--- src/rtl/bitwise_pkg.sv ---
// Shared types and the operation function for the pipelined bit-wise logic unit.
package bitwise_pkg;

  localparam int OP_W  = 3;
  // Widest operand bitwise_f handles; callers zero-extend and truncate.
  localparam int MAX_W = 256;

  typedef enum logic [OP_W-1:0] {
    OP_AND   = 3'b000,
    OP_OR    = 3'b001,
    OP_XOR   = 3'b010,
    OP_NAND  = 3'b011,
    OP_NOR   = 3'b100,
    OP_XNOR  = 3'b101,
    OP_ANDN  = 3'b110,
    OP_PASSA = 3'b111
  } op_e;

  function automatic logic [MAX_W-1:0] bitwise_f(input logic [MAX_W-1:0] a,
                                                 input logic [MAX_W-1:0] b,
                                                 input op_e              op);
    logic [MAX_W-1:0] r;
    case (op)
      OP_AND:   r = a & b;
      OP_OR:    r = a | b;
      OP_XOR:   r = a ^ b;
      OP_NAND:  r = ~(a & b);
      OP_NOR:   r = ~(a | b);
      OP_XNOR:  r = ~(a ^ b);
      OP_ANDN:  r = a & ~b;
      default:  r = a;
    endcase
    return r;
  endfunction

endpackage

--- src/rtl/bitwise_pipe_stage.sv ---
// One elastic pipeline stage: valid/data registers plus load_ok handshake.
// Optional registered zero/ones flags when BITWISE_FLAGS_EN is defined.
module bitwise_pipe_stage #(
  parameter int W = 32
) (
  input  logic         clk,
  input  logic         rst_n,
  input  logic         i_valid,
  input  logic [W-1:0] i_data,
  input  logic         i_adv,
  output logic         o_valid,
  output logic [W-1:0] o_data,
  output logic         o_load_ok
`ifdef BITWISE_FLAGS_EN
  ,
  input  logic         i_zero,
  input  logic         i_ones,
  output logic         o_zero,
  output logic         o_ones
`endif
);

  logic         r_valid;
  logic [W-1:0] r_data;
  logic         w_load_ok;

  assign w_load_ok = !r_valid || i_adv;
  assign o_load_ok = w_load_ok;
  assign o_valid   = r_valid;
  assign o_data    = r_data;

  // Data only moves on a real transfer, so it holds steady while stalled.
  always_ff @(posedge clk or negedge rst_n) begin
    if (!rst_n) begin
      r_valid <= 1'b0;
      r_data  <= '0;
    end else if (w_load_ok) begin
      r_valid <= i_valid;
      if (i_valid) r_data <= i_data;
    end
  end

`ifdef BITWISE_FLAGS_EN
  logic r_zero;
  logic r_ones;

  assign o_zero = r_zero;
  assign o_ones = r_ones;

  always_ff @(posedge clk or negedge rst_n) begin
    if (!rst_n) begin
      r_zero <= 1'b1;
      r_ones <= 1'b0;
    end else if (w_load_ok && i_valid) begin
      r_zero <= i_zero;
      r_ones <= i_ones;
    end
  end
`endif

endmodule

--- src/rtl/pipelined_bitwise_logic.sv ---
// Selectable-operation N-bit bit-wise logic unit behind a STAGES-deep elastic pipeline.
// Define BITWISE_FLAGS_EN to add registered zero/ones result flags.
module pipelined_bitwise_logic
  import bitwise_pkg::*;
#(
  parameter int N      = 32,
  parameter int STAGES = 2
) (
  input  logic         clk,
  input  logic         rst_n,
  input  logic         in_valid,
  output logic         in_ready,
  input  logic [N-1:0] a,
  input  logic [N-1:0] b,
  input  logic [2:0]   op,
  output logic         out_valid,
  input  logic         out_ready,
  output logic [N-1:0] c
`ifdef BITWISE_FLAGS_EN
  ,
  output logic         zero,
  output logic         ones
`endif
);

  logic [N-1:0] w_res;

  assign w_res = N'(bitwise_f(MAX_W'(a), MAX_W'(b), op_e'(op)));

  for (genvar s = 0; s < STAGES; s++) begin : g_stage
    logic         w_up_valid;
    logic [N-1:0] w_up_data;
    logic         w_adv;
    logic         w_valid;
    logic [N-1:0] w_data;
    logic         w_load_ok;
`ifdef BITWISE_FLAGS_EN
    logic         w_up_zero;
    logic         w_up_ones;
    logic         w_zero;
    logic         w_ones;
`endif

    if (s == 0) begin : g_first
      assign w_up_valid = in_valid;
      assign w_up_data  = w_res;
`ifdef BITWISE_FLAGS_EN
      assign w_up_zero  = ~|w_res;
      assign w_up_ones  = &w_res;
`endif
    end else begin : g_next
      assign w_up_valid = g_stage[s-1].w_valid;
      assign w_up_data  = g_stage[s-1].w_data;
`ifdef BITWISE_FLAGS_EN
      assign w_up_zero  = g_stage[s-1].w_zero;
      assign w_up_ones  = g_stage[s-1].w_ones;
`endif
    end

    // Ready ripples back combinationally from out_ready, giving bubble-free flow.
    if (s == STAGES - 1) begin : g_last
      assign w_adv = out_ready;
    end else begin : g_inner
      assign w_adv = g_stage[s+1].w_load_ok;
    end

    bitwise_pipe_stage #(.W(N)) u_stage (
      .clk       (clk),
      .rst_n     (rst_n),
      .i_valid   (w_up_valid),
      .i_data    (w_up_data),
      .i_adv     (w_adv),
      .o_valid   (w_valid),
      .o_data    (w_data),
      .o_load_ok (w_load_ok)
`ifdef BITWISE_FLAGS_EN
      ,
      .i_zero    (w_up_zero),
      .i_ones    (w_up_ones),
      .o_zero    (w_zero),
      .o_ones    (w_ones)
`endif
    );
  end

  assign in_ready  = g_stage[0].w_load_ok;
  assign out_valid = g_stage[STAGES-1].w_valid;
  assign c         = g_stage[STAGES-1].w_data;
`ifdef BITWISE_FLAGS_EN
  assign zero      = g_stage[STAGES-1].w_zero;
  assign ones      = g_stage[STAGES-1].w_ones;
`endif

endmodule

--- config.mk ---
export PLATFORM = ihp-sg13g2
export DESIGN_NAME = pipelined_bitwise_logic
export DESIGN_NICKNAME = d
export VERILOG_FILES = /design/src/rtl/bitwise_pkg.sv /design/src/rtl/bitwise_pipe_stage.sv /design/src/rtl/pipelined_bitwise_logic.sv
export SDC_FILE = /design/constraint.sdc
export NUM_CORES = 1
export LEC_CHECK = 0
export BUFFER_PORTS_ARGS = -buffer_cell sg13g2_buf_2
export CORE_ASPECT_RATIO = 0.5
export CORE_UTILIZATION = 55
export CTS_CLUSTER_SIZE = 7
export DETAILED_ROUTE_END_ITERATION = 12
export PLACE_DENSITY = 0.86
export RECOVER_POWER = 100
export SKIP_CTS_REPAIR_TIMING = 1
export SYNTH_ARGS = -nofsm -noshare
export SYNTH_HDL_FRONTEND = slang
export SYNTH_SLANG_ARGS = --single-unit
--- constraint.sdc ---
create_clock -name clk -period 1.2 [get_ports clk]
set_input_delay 0.18 -clock clk [delete_from_list [all_inputs] [get_ports clk]]
set_output_delay 0.18 -clock clk [all_outputs]
set_load 0.01 [all_outputs]
==> results of run 1 <==
-- final cells by class --
| cell class | instances | share of cell area |
|---|---|---|
| clock buffers | 17 | 0.0764 |
| clock inverters | 14 | 0.00777 |
| inverters | 2 | 0.00166 |
| multi-input cells | 394 | 0.422 |
| flip-flops and latches | 66 | 0.330 |
| repair buffers | 184 | 0.163 |
-- critical path, stage by stage, from the launching register on --
cell and delay, ps:
dfrbpq_1 190, nand3b_1 190, and2_1 210, buf_1 160
o21ai_1 70, o21ai_1 90
-- cells by family after synthesis --
group / after synthesis / share of synthesized area
compound gates: 129 / 0.147
flops: 66 / 0.407
simple gates: 233 / 0.301
buf+inv: 43 / 0.0724
mux: 32 / 0.0730
-- power by group through the flow --
| stage | Combinational [W] | Clock, W | Sequential [W] |
|---|---|---|---|
| CTS | 0.00126 | 0.00289 | 0.00375 |
| floorplan | 0.000645 | 0 | 0.00378 |
| global placement | 0.00121 | 0 | 0.00376 |
| finish | 0.00117 | 0.00284 | 0.00374 |
| global route | 0.00129 | 0.00298 | 0.00378 |
| detailed placement | 0.00125 | 0 | 0.00378 |
-- per-stage QoR --
stage | TNS [ps] | utilization
finish | 0 | 0.696
CTS | 0 | 0.705
detailed placement | -18.7 | 0.647
floorplan | 0 | -
global placement | 0 | 0.646
global route | 0 | 0.696
-- state kept, by name (all words and copies together) (netlist names) --
signal / count
g_stage.u_stage.o_valid: 2
g_stage.u_stage.o_data: 64
-- path summary, 6_finish.rpt --
path / slack, ps / cells after the start / to / from
max: 140 / 5 / g_stage[0].u_stage.o_data[0] / g_stage[1].u_stage.o_valid
max reg2reg: 140 / 5 / g_stage[0].u_stage.o_data[0] / g_stage[1].u_stage.o_valid
min reg2reg: 280 / 2 / g_stage[0].u_stage.o_data[12] / g_stage[0].u_stage.o_data[12]
min: 60 / 2 / g_stage[0].u_stage.o_valid / in_valid
min in group asynchronous: 180 / 1 / g_stage[1].u_stage.o_data[17] / rst_n
max in group asynchronous: 470 / 3 / g_stage[0].u_stage.o_data[27] / rst_n
-- placed cells by master, fill, tap and decap left out --
| cell type | instances |
|---|---|
| mux2_1 | 32 |
| nand2b_1 | 35 |
| a21oi_1 | 32 |
| nor2b_1 | 32 |
| nor3_2 | 21 |
| nand2_2 | 1 |
| buf_4 | 1 |
| buf_2 | 85 |
| dfrbpq_1 | 66 |
| inv_1 | 15 |
| or2_1 | 32 |
| and2_1 | 1 |
| inv_4 | 1 |
| nand4_1 | 32 |
| nor3_1 | 12 |
| buf_1 | 92 |
| buf_8 | 7 |
| nand3b_1 | 34 |
| nand2_1 | 33 |
| buf_16 | 16 |
| o21ai_1 | 97 |
-- routing by layer --
metal	vias to the layer above	track usage
Metal1	2175	-
Metal2	1898	0.257
Metal3	128	0.138
Metal4	0	0.00170
Metal5	-	0
==> flow_summary_export.csv, run 1 <==
group,metric,value,unit
detailed_routing,top_layer,"Metal4",
setup_path,worstPathArrival,1210,ps
power_and_ir_drop,p_int,0.00618,W
setup_path,cp_max_fo,6,
global_route,grt_pass1_wl,26900,um
global_route,track_usage,0.0952,
clock_network,numCtsBuffers,17,
detailed_routing,first_pass_iters,4,
outcome,status,"finished with violations",
timing,tightest_slew,323,ps
final_layout,multi_input_area,0.00414,mm2
logic_synthesis,yosysMostFrequentCell,"o21ai_1",
power_and_ir_drop,p_seq_frac,0.483,
setup_path,startpoint_type,"flip-flop",
clock_network,htree_levels,4,
logic_synthesis,synth_ff_type,"dfrbpq_1",
detailed_routing,routedLengthmetal2,9260,um
floorplan,taps,0,
timing,setup_violations,0,
worst_hold_path,hp-class,"in2reg",
logic_synthesis,synth_top_area_frac,0.407,
logic_synthesis,synth_commonest_cells,"97 x o21ai_1, 66 x dfrbpq_1, 35 x nand2b_1, 34 x nand3b_1, 33 x nand2_1",
final_layout,ff_latch_area,0.00323,mm2
floorplan,fp-row-count,22,
floorplan,start_util,0.564,
detailed_routing,drc,0,
final_layout,final_cells,677,
clock_network,clkSlewWorstSetupHoldPaths,30,ps
floorplan,dieArea,0.0246,mm2
floorplan,core_area,0.0141,mm2
timing,hold_viol,0,
run,drv_cap,0,
logic_synthesis,yosysTopAreaCell,"dfrbpq_1",
setup_path,crit_type,"reg2reg",
clock_network,cts_root_buffer,"buf_8",
detailed_routing,drt_iter0_markers,290,
power_and_ir_drop,clockPowerShare,0.366,
detailed_routing,routed_wl,17100,um
clock_network,ctsLongestPathBuffers,2,
timing,relSlewSlack,0.871,
global_route,antenna_found_initial,0,
final_layout,nNetsFinal,736,
timing,drv_fanout,1,
timing,rsz0062_at_grt,"false",
detailed_routing,route.metal3.wl,7180,um
global_route,grt_overflow_total,0,
logic_synthesis,ys_seq_area_frac,0.407,
setup_path,critPathRequiredTime,1360,ps
floorplan,die_x,205,um
placed_design,place.gp.congestion,0.539,
floorplan,io_pins,105,
logic_synthesis,ys_top_cells_by_area,"dfrbpq_1 41%, o21ai_1 11%, mux2_1 7.3%, nand3b_1 5.4%, nand4_1 4.4%",
placed_design,hpwl,13500,um
placed_design,place_ws,-18.7,ps
timing,clock.fmax,947,MHz
clock_network,cts_tree,"built",
power_and_ir_drop,ir_drop,9.62,mV
detailed_routing,viasPerCell,6.21,
power_and_ir_drop,p_comb_frac,0.151,
timing,fin_hold_ws,63.5,ps
power_and_ir_drop,power,0.00775,W
final_layout,area_delta_synth_final,23.4,%
power_and_ir_drop,p_sw,0.00158,W
placed_design,place_area,0.00911,mm2
global_route,grt_pass1_vias,4197,
timing,layout_setup_ws,144,ps
detailed_routing,wl_metal4,657,um
logic_synthesis,syn_avg_cell_area,15.8,um2
power_and_ir_drop,switching_share,0.203,
placed_design,port_buffers,104,
final_layout,n_fill_cell,693,
clock_network,insertion_delay,300,ps
outcome,violations,"max-fanout violations",
logic_synthesis,ys_warn_count,1,
global_route,grt_max_degree,17,
logic_synthesis,netlist_instances,503,
power_and_ir_drop,p_leak,337,nW
logic_synthesis,netlist_area,0.00795,mm2
detailed_routing,wl_per_cell,25.3,um
timing,maxSlewViolCount,0,
setup_path,critPathCaptureType,"flip-flop",
timing,fin_crit_sh,0.880,
final_layout,diodes,0,
logic_synthesis,syn_nets,574,
logic_synthesis,ys_types,20,
clock_network,clock_sinks,66,
detailed_routing,vias,4201,
final_layout,fin_area,0.00981,mm2
floorplan,dieHeight,120,um
power_and_ir_drop,power_density,790,mW/mm2
detailed_routing,ant_nets,0,
timing,finClkSkew,18.7,ps
placed_design,placedCellCount,646,
timing,period_needed,1060,ps
final_layout,layout-drive-gt1-share,0.195,
logic_synthesis,ys_seq_elements,66,
Note: power is estimated with default switching activity, not from simulation.
==> inputs of run 2 (changes only) <==
- CORE_UTILIZATION: 55 -> 45
- PLACE_DENSITY: 0.86 -> 0.73
==> run 2 against run 1 <==
Against the previous run:
- the flow still finishes with violations (max-fanout violations)
- worst setup slack lost 0.85 ps
- via count shrank 4.2%
- non-clock buffer count shrank 8
- utilization shrank 12 points
- cell count shrank 1.2%
- maximum frequency is essentially flat
- wire length shrank 1.5%
- sequential cell count is the same
- cell area shrank 0.50%
- critical path depth shrank 1
- sequential share of layout area grew 0.17 points
- largest cell class unchanged
==> flow_summary_export.csv, run 2 (same netlist as run 1, synthesis figures left out) <==
group,metric,value,unit
timing,fin_setup_tns,0,ps
setup_path,worst_r2r_path_depth,4,
global_route,grt_overflow_total,0,
global_route,grt_pass1_wl,27100,um
timing,finClkSkew,6.70,ps
setup_path,worstPathArrival,1230,ps
global_route,antenna_found_initial,0,
final_layout,nNetsFinal,728,
timing,tightest_slew,278,ps
clock_network,numCtsBuffers,17,
power_and_ir_drop,ir_drop,10.7,mV
final_layout,diodes,0,
timing,hold_viol,0,
timing,drv_fanout,1,
floorplan,dieArea,0.0288,mm2
outcome,violations,"max-fanout violations",
setup_path,cp_max_fo,8,
floorplan,taps,0,
placed_design,hpwl,13600,um
floorplan,io_pins,105,
clock_network,clkSlewWorstSetupHoldPaths,30,ps
clock_network,cts_root_buffer,"buf_8",
final_layout,area_delta_synth_final,22.8,%
final_layout,final_cell_mix,"97 x o21ai_1, 87 x buf_1, 81 x buf_2",
final_layout,layout-drive-gt1-share,0.193,
floorplan,die_x,223,um
timing,rsz0062_at_grt,"false",
global_route,track_usage,0.0812,
floorplan,core_area,0.0170,mm2
global_route,grt_max_degree,17,
power_and_ir_drop,p_int,0.00617,W
clock_network,clock_sinks,66,
placed_design,placedCellCount,638,
detailed_routing,drc,0,
detailed_routing,drt_iter0_markers,287,
setup_path,crit_type,"reg2reg",
clock_network,htree_levels,4,
placed_design,port_buffers,104,
worst_hold_path,hold_depth,2,
final_layout,largest_reg_flops,64,
detailed_routing,routed_wl,16800,um
clock_network,ctsLongestPathBuffers,2,
timing,fin_crit_sh,0.881,
floorplan,dieHeight,129,um
timing,period_needed,1060,ps
worst_hold_path,hp-class,"in2reg",
power_and_ir_drop,switching_share,0.204,
setup_path,startpoint_type,"flip-flop",
timing,setup_violations,0,
final_layout,ff_latch_area,0.00323,mm2
detailed_routing,first_pass_iters,4,
detailed_routing,viasPerCell,6.01,
floorplan,start_util,0.467,
final_layout,multi_input_area,0.00414,mm2
setup_path,critPathCaptureType,"flip-flop",
final_layout,n_fill_cell,931,
power_and_ir_drop,p_seq_frac,0.483,
detailed_routing,vias,4023,
timing,maxSlewViolCount,0,
floorplan,fp-row-count,24,
outcome,status,"finished with violations",
clock_network,insertion_delay,290,ps
detailed_routing,wl_per_cell,25.2,um
power_and_ir_drop,power_density,795,mW/mm2
run,drv_cap,0,
clock_network,cts_tree,"built",
timing,relSlewSlack,0.889,
final_layout,final_common_cell,"o21ai_1",
power_and_ir_drop,p_leak,521,nW
final_layout,final_cells,669,
detailed_routing,ant_nets,0,
power_and_ir_drop,p_comb_frac,0.149,
setup_path,critPathRequiredTime,1370,ps
timing,clock.fmax,946,MHz
power_and_ir_drop,clockPowerShare,0.368,
power_and_ir_drop,p_sw,0.00158,W
placed_design,place.gp.congestion,0.504,
global_route,grt_pass1_vias,4236,
run 2: cell types whose count changed in the layout (fill, tap and decap cells not counted):
cell   before  now
buf_2      85   81
buf_1      92   87
buf_8       7    8
run 2: through the flow:
| stage | power, W | hold WS [ps] | setup WS (ps) | utilization | area (um2) |
|---|---|---|---|---|---|
| 2_1_floorplan | 0.00443 | 262 | 325 | - | 7950 |
| 6_report | 0.00776 | 79.0 | 143 | 0.573 | 9760 |
| 4_1_cts | 0.00790 | 53.4 | 143 | 0.579 | 9860 |
| 5_1_grt | 0.00807 | 68.4 | 53.1 | 0.573 | 9760 |
| 3_3_place_gp | 0.00497 | 271 | 115 | 0.531 | 9040 |
| 3_5_place_dp | 0.00501 | 277 | 78.2 | 0.531 | 9040 |
run 2: final cells by class:
cell class	count	share of cell area
clock buffer	17	0.0768
clock inverter	14	0.00781
inverter	2	0.00167
multi-input combinational	394	0.424
sequential	66	0.331
timing repair buffer	176	0.158
run 2: final timing paths:
path,start,endpoint,slack (ps)
setup / recovery,g_stage[1].u_stage.o_valid,g_stage[1].u_stage.o_data[2],140
hold / removal,in_valid,g_stage[0].u_stage.o_valid,80
setup reg to reg,g_stage[1].u_stage.o_valid,g_stage[1].u_stage.o_data[2],140
hold reg to reg,g_stage[0].u_stage.o_data[5],g_stage[0].u_stage.o_data[5],280
max in group asynchronous,rst_n,g_stage[1].u_stage.o_data[19],500
min in group asynchronous,rst_n,g_stage[0].u_stage.o_data[11],190
run 2: per-layer routing:
metal / track usage / routed length (um) / up-vias
Metal1: - / - / 2158
Metal2: 0.207 / 9280 / 1803
Metal3: 0.127 / 7360 / 62
Metal4: 0 / 200 / 0
Metal5: 0 / 0 / -
run 2: power groups by stage:
stage	Sequential [W]	Combinational, W	Clock (W)
after floorplan	0.00378	0.000645	0
after global placement	0.00377	0.00120	0
after detailed placement	0.00378	0.00123	0
after CTS	0.00376	0.00124	0.00290
after global routing	0.00379	0.00128	0.00300
final	0.00375	0.00115	0.00286
run 2: worst max-delay path: stages, from the launching register on:
cell and delay (ps):
dfrbpq_1 190, nand2b_1 80, nand2_1 180, buf_1 270
mux2_1 210
==> inputs of run 3 (changes only) <==
- CORE_MARGIN: not set -> 25
- PLACE_DENSITY: 0.73 -> 0.76
- clock period: 1.2 -> 0.94 ns (I/O delays scaled with it)
==> run 3 against run 2 <==
Against the previous run:
- the flow still finishes with violations (max-fanout violations)
- critical path depth is 3 higher
- combinational power is 51% higher
- first-iteration DRC count is 9.8% lower
- largest cell class unchanged
- cell area is 6.8% higher
==> flow_summary_export.csv, run 3 (same netlist as run 1, synthesis figures left out) <==
group,metric,value,unit
setup_path,cpLargestDelayFamily,"buffers and inverters",
floorplan,start_util,0.468,
setup_path,startpoint_type,"flip-flop",
setup_path,worstPathArrival,1110,ps
power_and_ir_drop,p_leak,496,nW
floorplan,dieHeight,144,um
detailed_routing,routedLengthmetal2,10400,um
timing,fin_hold_ws,51.1,ps
setup_path,cp_slowest_cell,"dfrbpq_2",
timing,tightest_slew,247,ps
timing,maxSlewViolCount,0,
floorplan,core_area,0.0170,mm2
detailed_routing,ant_nets,0,
timing,fin_crit_sh,0.995,
setup_path,max_stage_delay,190,ps
detailed_routing,route.metal3.wl,7160,um
global_route,grt_overflow_total,0,
setup_path,crit_chain,"nand3b_1, buf_2, and2_2, buf_8, buf_8, o21ai_1, o21ai_1",
final_layout,fin_area,0.0104,mm2
timing,finClkSkew,2.03,ps
run,drv_cap,0,
outcome,status,"finished with violations",
clock_network,ctsLongestPathBuffers,2,
timing,rsz0062_at_grt,"true",
final_layout,final_cells,684,
detailed_routing,drt_iter0_markers,259,
detailed_routing,wl_per_cell,26.2,um
clock_network,cts_root_buffer,"buf_8",
placed_design,place_area,0.00952,mm2
setup_path,critPathRequiredTime,1110,ps
setup_path,r2r_setup_slack,5,ps
clock_network,clock_sinks,66,
clock_network,cts_tree,"built",
timing,period_needed,935,ps
final_layout,final_common_cell,"buf_2",
timing,relSlewSlack,0.902,
global_route,track_usage,0.0700,
global_route,grt_max_degree,17,
timing,clock.fmax,1070,MHz
detailed_routing,routed_wl,17900,um
final_layout,final_cell_mix,"115 x buf_2, 97 x o21ai_1, 64 x dfrbpq_1",
floorplan,dieArea,0.0343,mm2
floorplan,taps,0,
final_layout,n_fill_cell,888,
placed_design,place.gp.congestion,0.521,
final_layout,area_delta_synth_final,31.1,%
worst_hold_path,hp-class,"in2reg",
final_layout,nNetsFinal,743,
outcome,violations,"max-fanout violations",
global_route,grt_pass1_vias,4228,
final_layout,largest_reg_flops,64,
power_and_ir_drop,power_density,974,mW/mm2
detailed_routing,drc,0,
setup_path,cp_max_fo,7,
final_layout,layout-drive-gt1-share,0.292,
detailed_routing,viasPerCell,6.05,
clock_network,numCtsBuffers,17,
floorplan,io_pins,105,
power_and_ir_drop,ir_drop,9.84,mV
final_layout,diodes,0,
detailed_routing,vias,4135,
placed_design,port_buffers,104,
timing,hold_viol,0,
placed_design,placedCellCount,649,
setup_path,cp.buffers_inverters,3,
global_route,grt_pass1_wl,27900,um
floorplan,fp-row-count,24,
global_route,antenna_found_initial,0,
floorplan,die_x,238,um
detailed_routing,first_pass_iters,4,
timing,setup_violations,0,
setup_path,crit_type,"reg2reg",
detailed_routing,wl_metal4,303,um
placed_design,hpwl,14300,um
clock_network,insertion_delay,290,ps
clock_network,htree_levels,4,
clock_network,clkSlewWorstSetupHoldPaths,30,ps
setup_path,critPathCaptureType,"flip-flop",
timing,drv_fanout,1,
run 3: final cells by class:
cell class | count | area, um2 | area share
clock buffer | 17 | 749 | 0.0719
clock inverter | 14 | 76.2 | 0.00731
inverter | 2 | 16.3 | 0.00157
multi-input combinational | 394 | 4150 | 0.398
sequential | 66 | 3240 | 0.311
timing repair buffer | 191 | 2190 | 0.210
run 3: per-stage QoR:
stage / setup TNS (ps) / power (W) / util / setup WS [ps]
global route: -1450 / 0.0105 / 0.614 / -79.9
finish: 0 / 0.0102 / 0.614 / 5.08
CTS: -99.3 / 0.0102 / 0.609 / -68.5
global placement: -105 / 0.00649 / 0.561 / -20.2
floorplan: 0 / 0.00565 / - / 75.8
detailed placement: -634 / 0.00654 / 0.561 / -83.5
run 3: power by group:
part,switching (W),internal (W),total [W]
registers,0.000204,0.00457,0.00478
clock network,0.00105,0.00259,0.00364
logic,0.000800,0.000939,0.00174
run 3: routing by layer:
layer | up-vias | track usage | part of all wire
Metal4 | 2 | 0 | 0.017
Metal1 | 2193 | - | -
Metal2 | 1862 | 0.190 | 0.58
Metal5 | - | 0 | 0.00050
Metal3 | 78 | 0.102 | 0.40
run 3: final timing paths:
kind / to / cells past startpoint / startpoint
setup reg to reg: g_stage[0].u_stage.o_data[21] / 7 / g_stage[1].u_stage.o_valid
max in group asynchronous: g_stage[1].u_stage.o_data[8] / 3 / rst_n
hold / removal: g_stage[0].u_stage.o_valid / 2 / in_valid
setup / recovery: g_stage[0].u_stage.o_data[21] / 7 / g_stage[1].u_stage.o_valid
min in group asynchronous: g_stage[0].u_stage.o_data[29] / 1 / rst_n
hold reg to reg: g_stage[0].u_stage.o_data[26] / 2 / g_stage[0].u_stage.o_data[26]
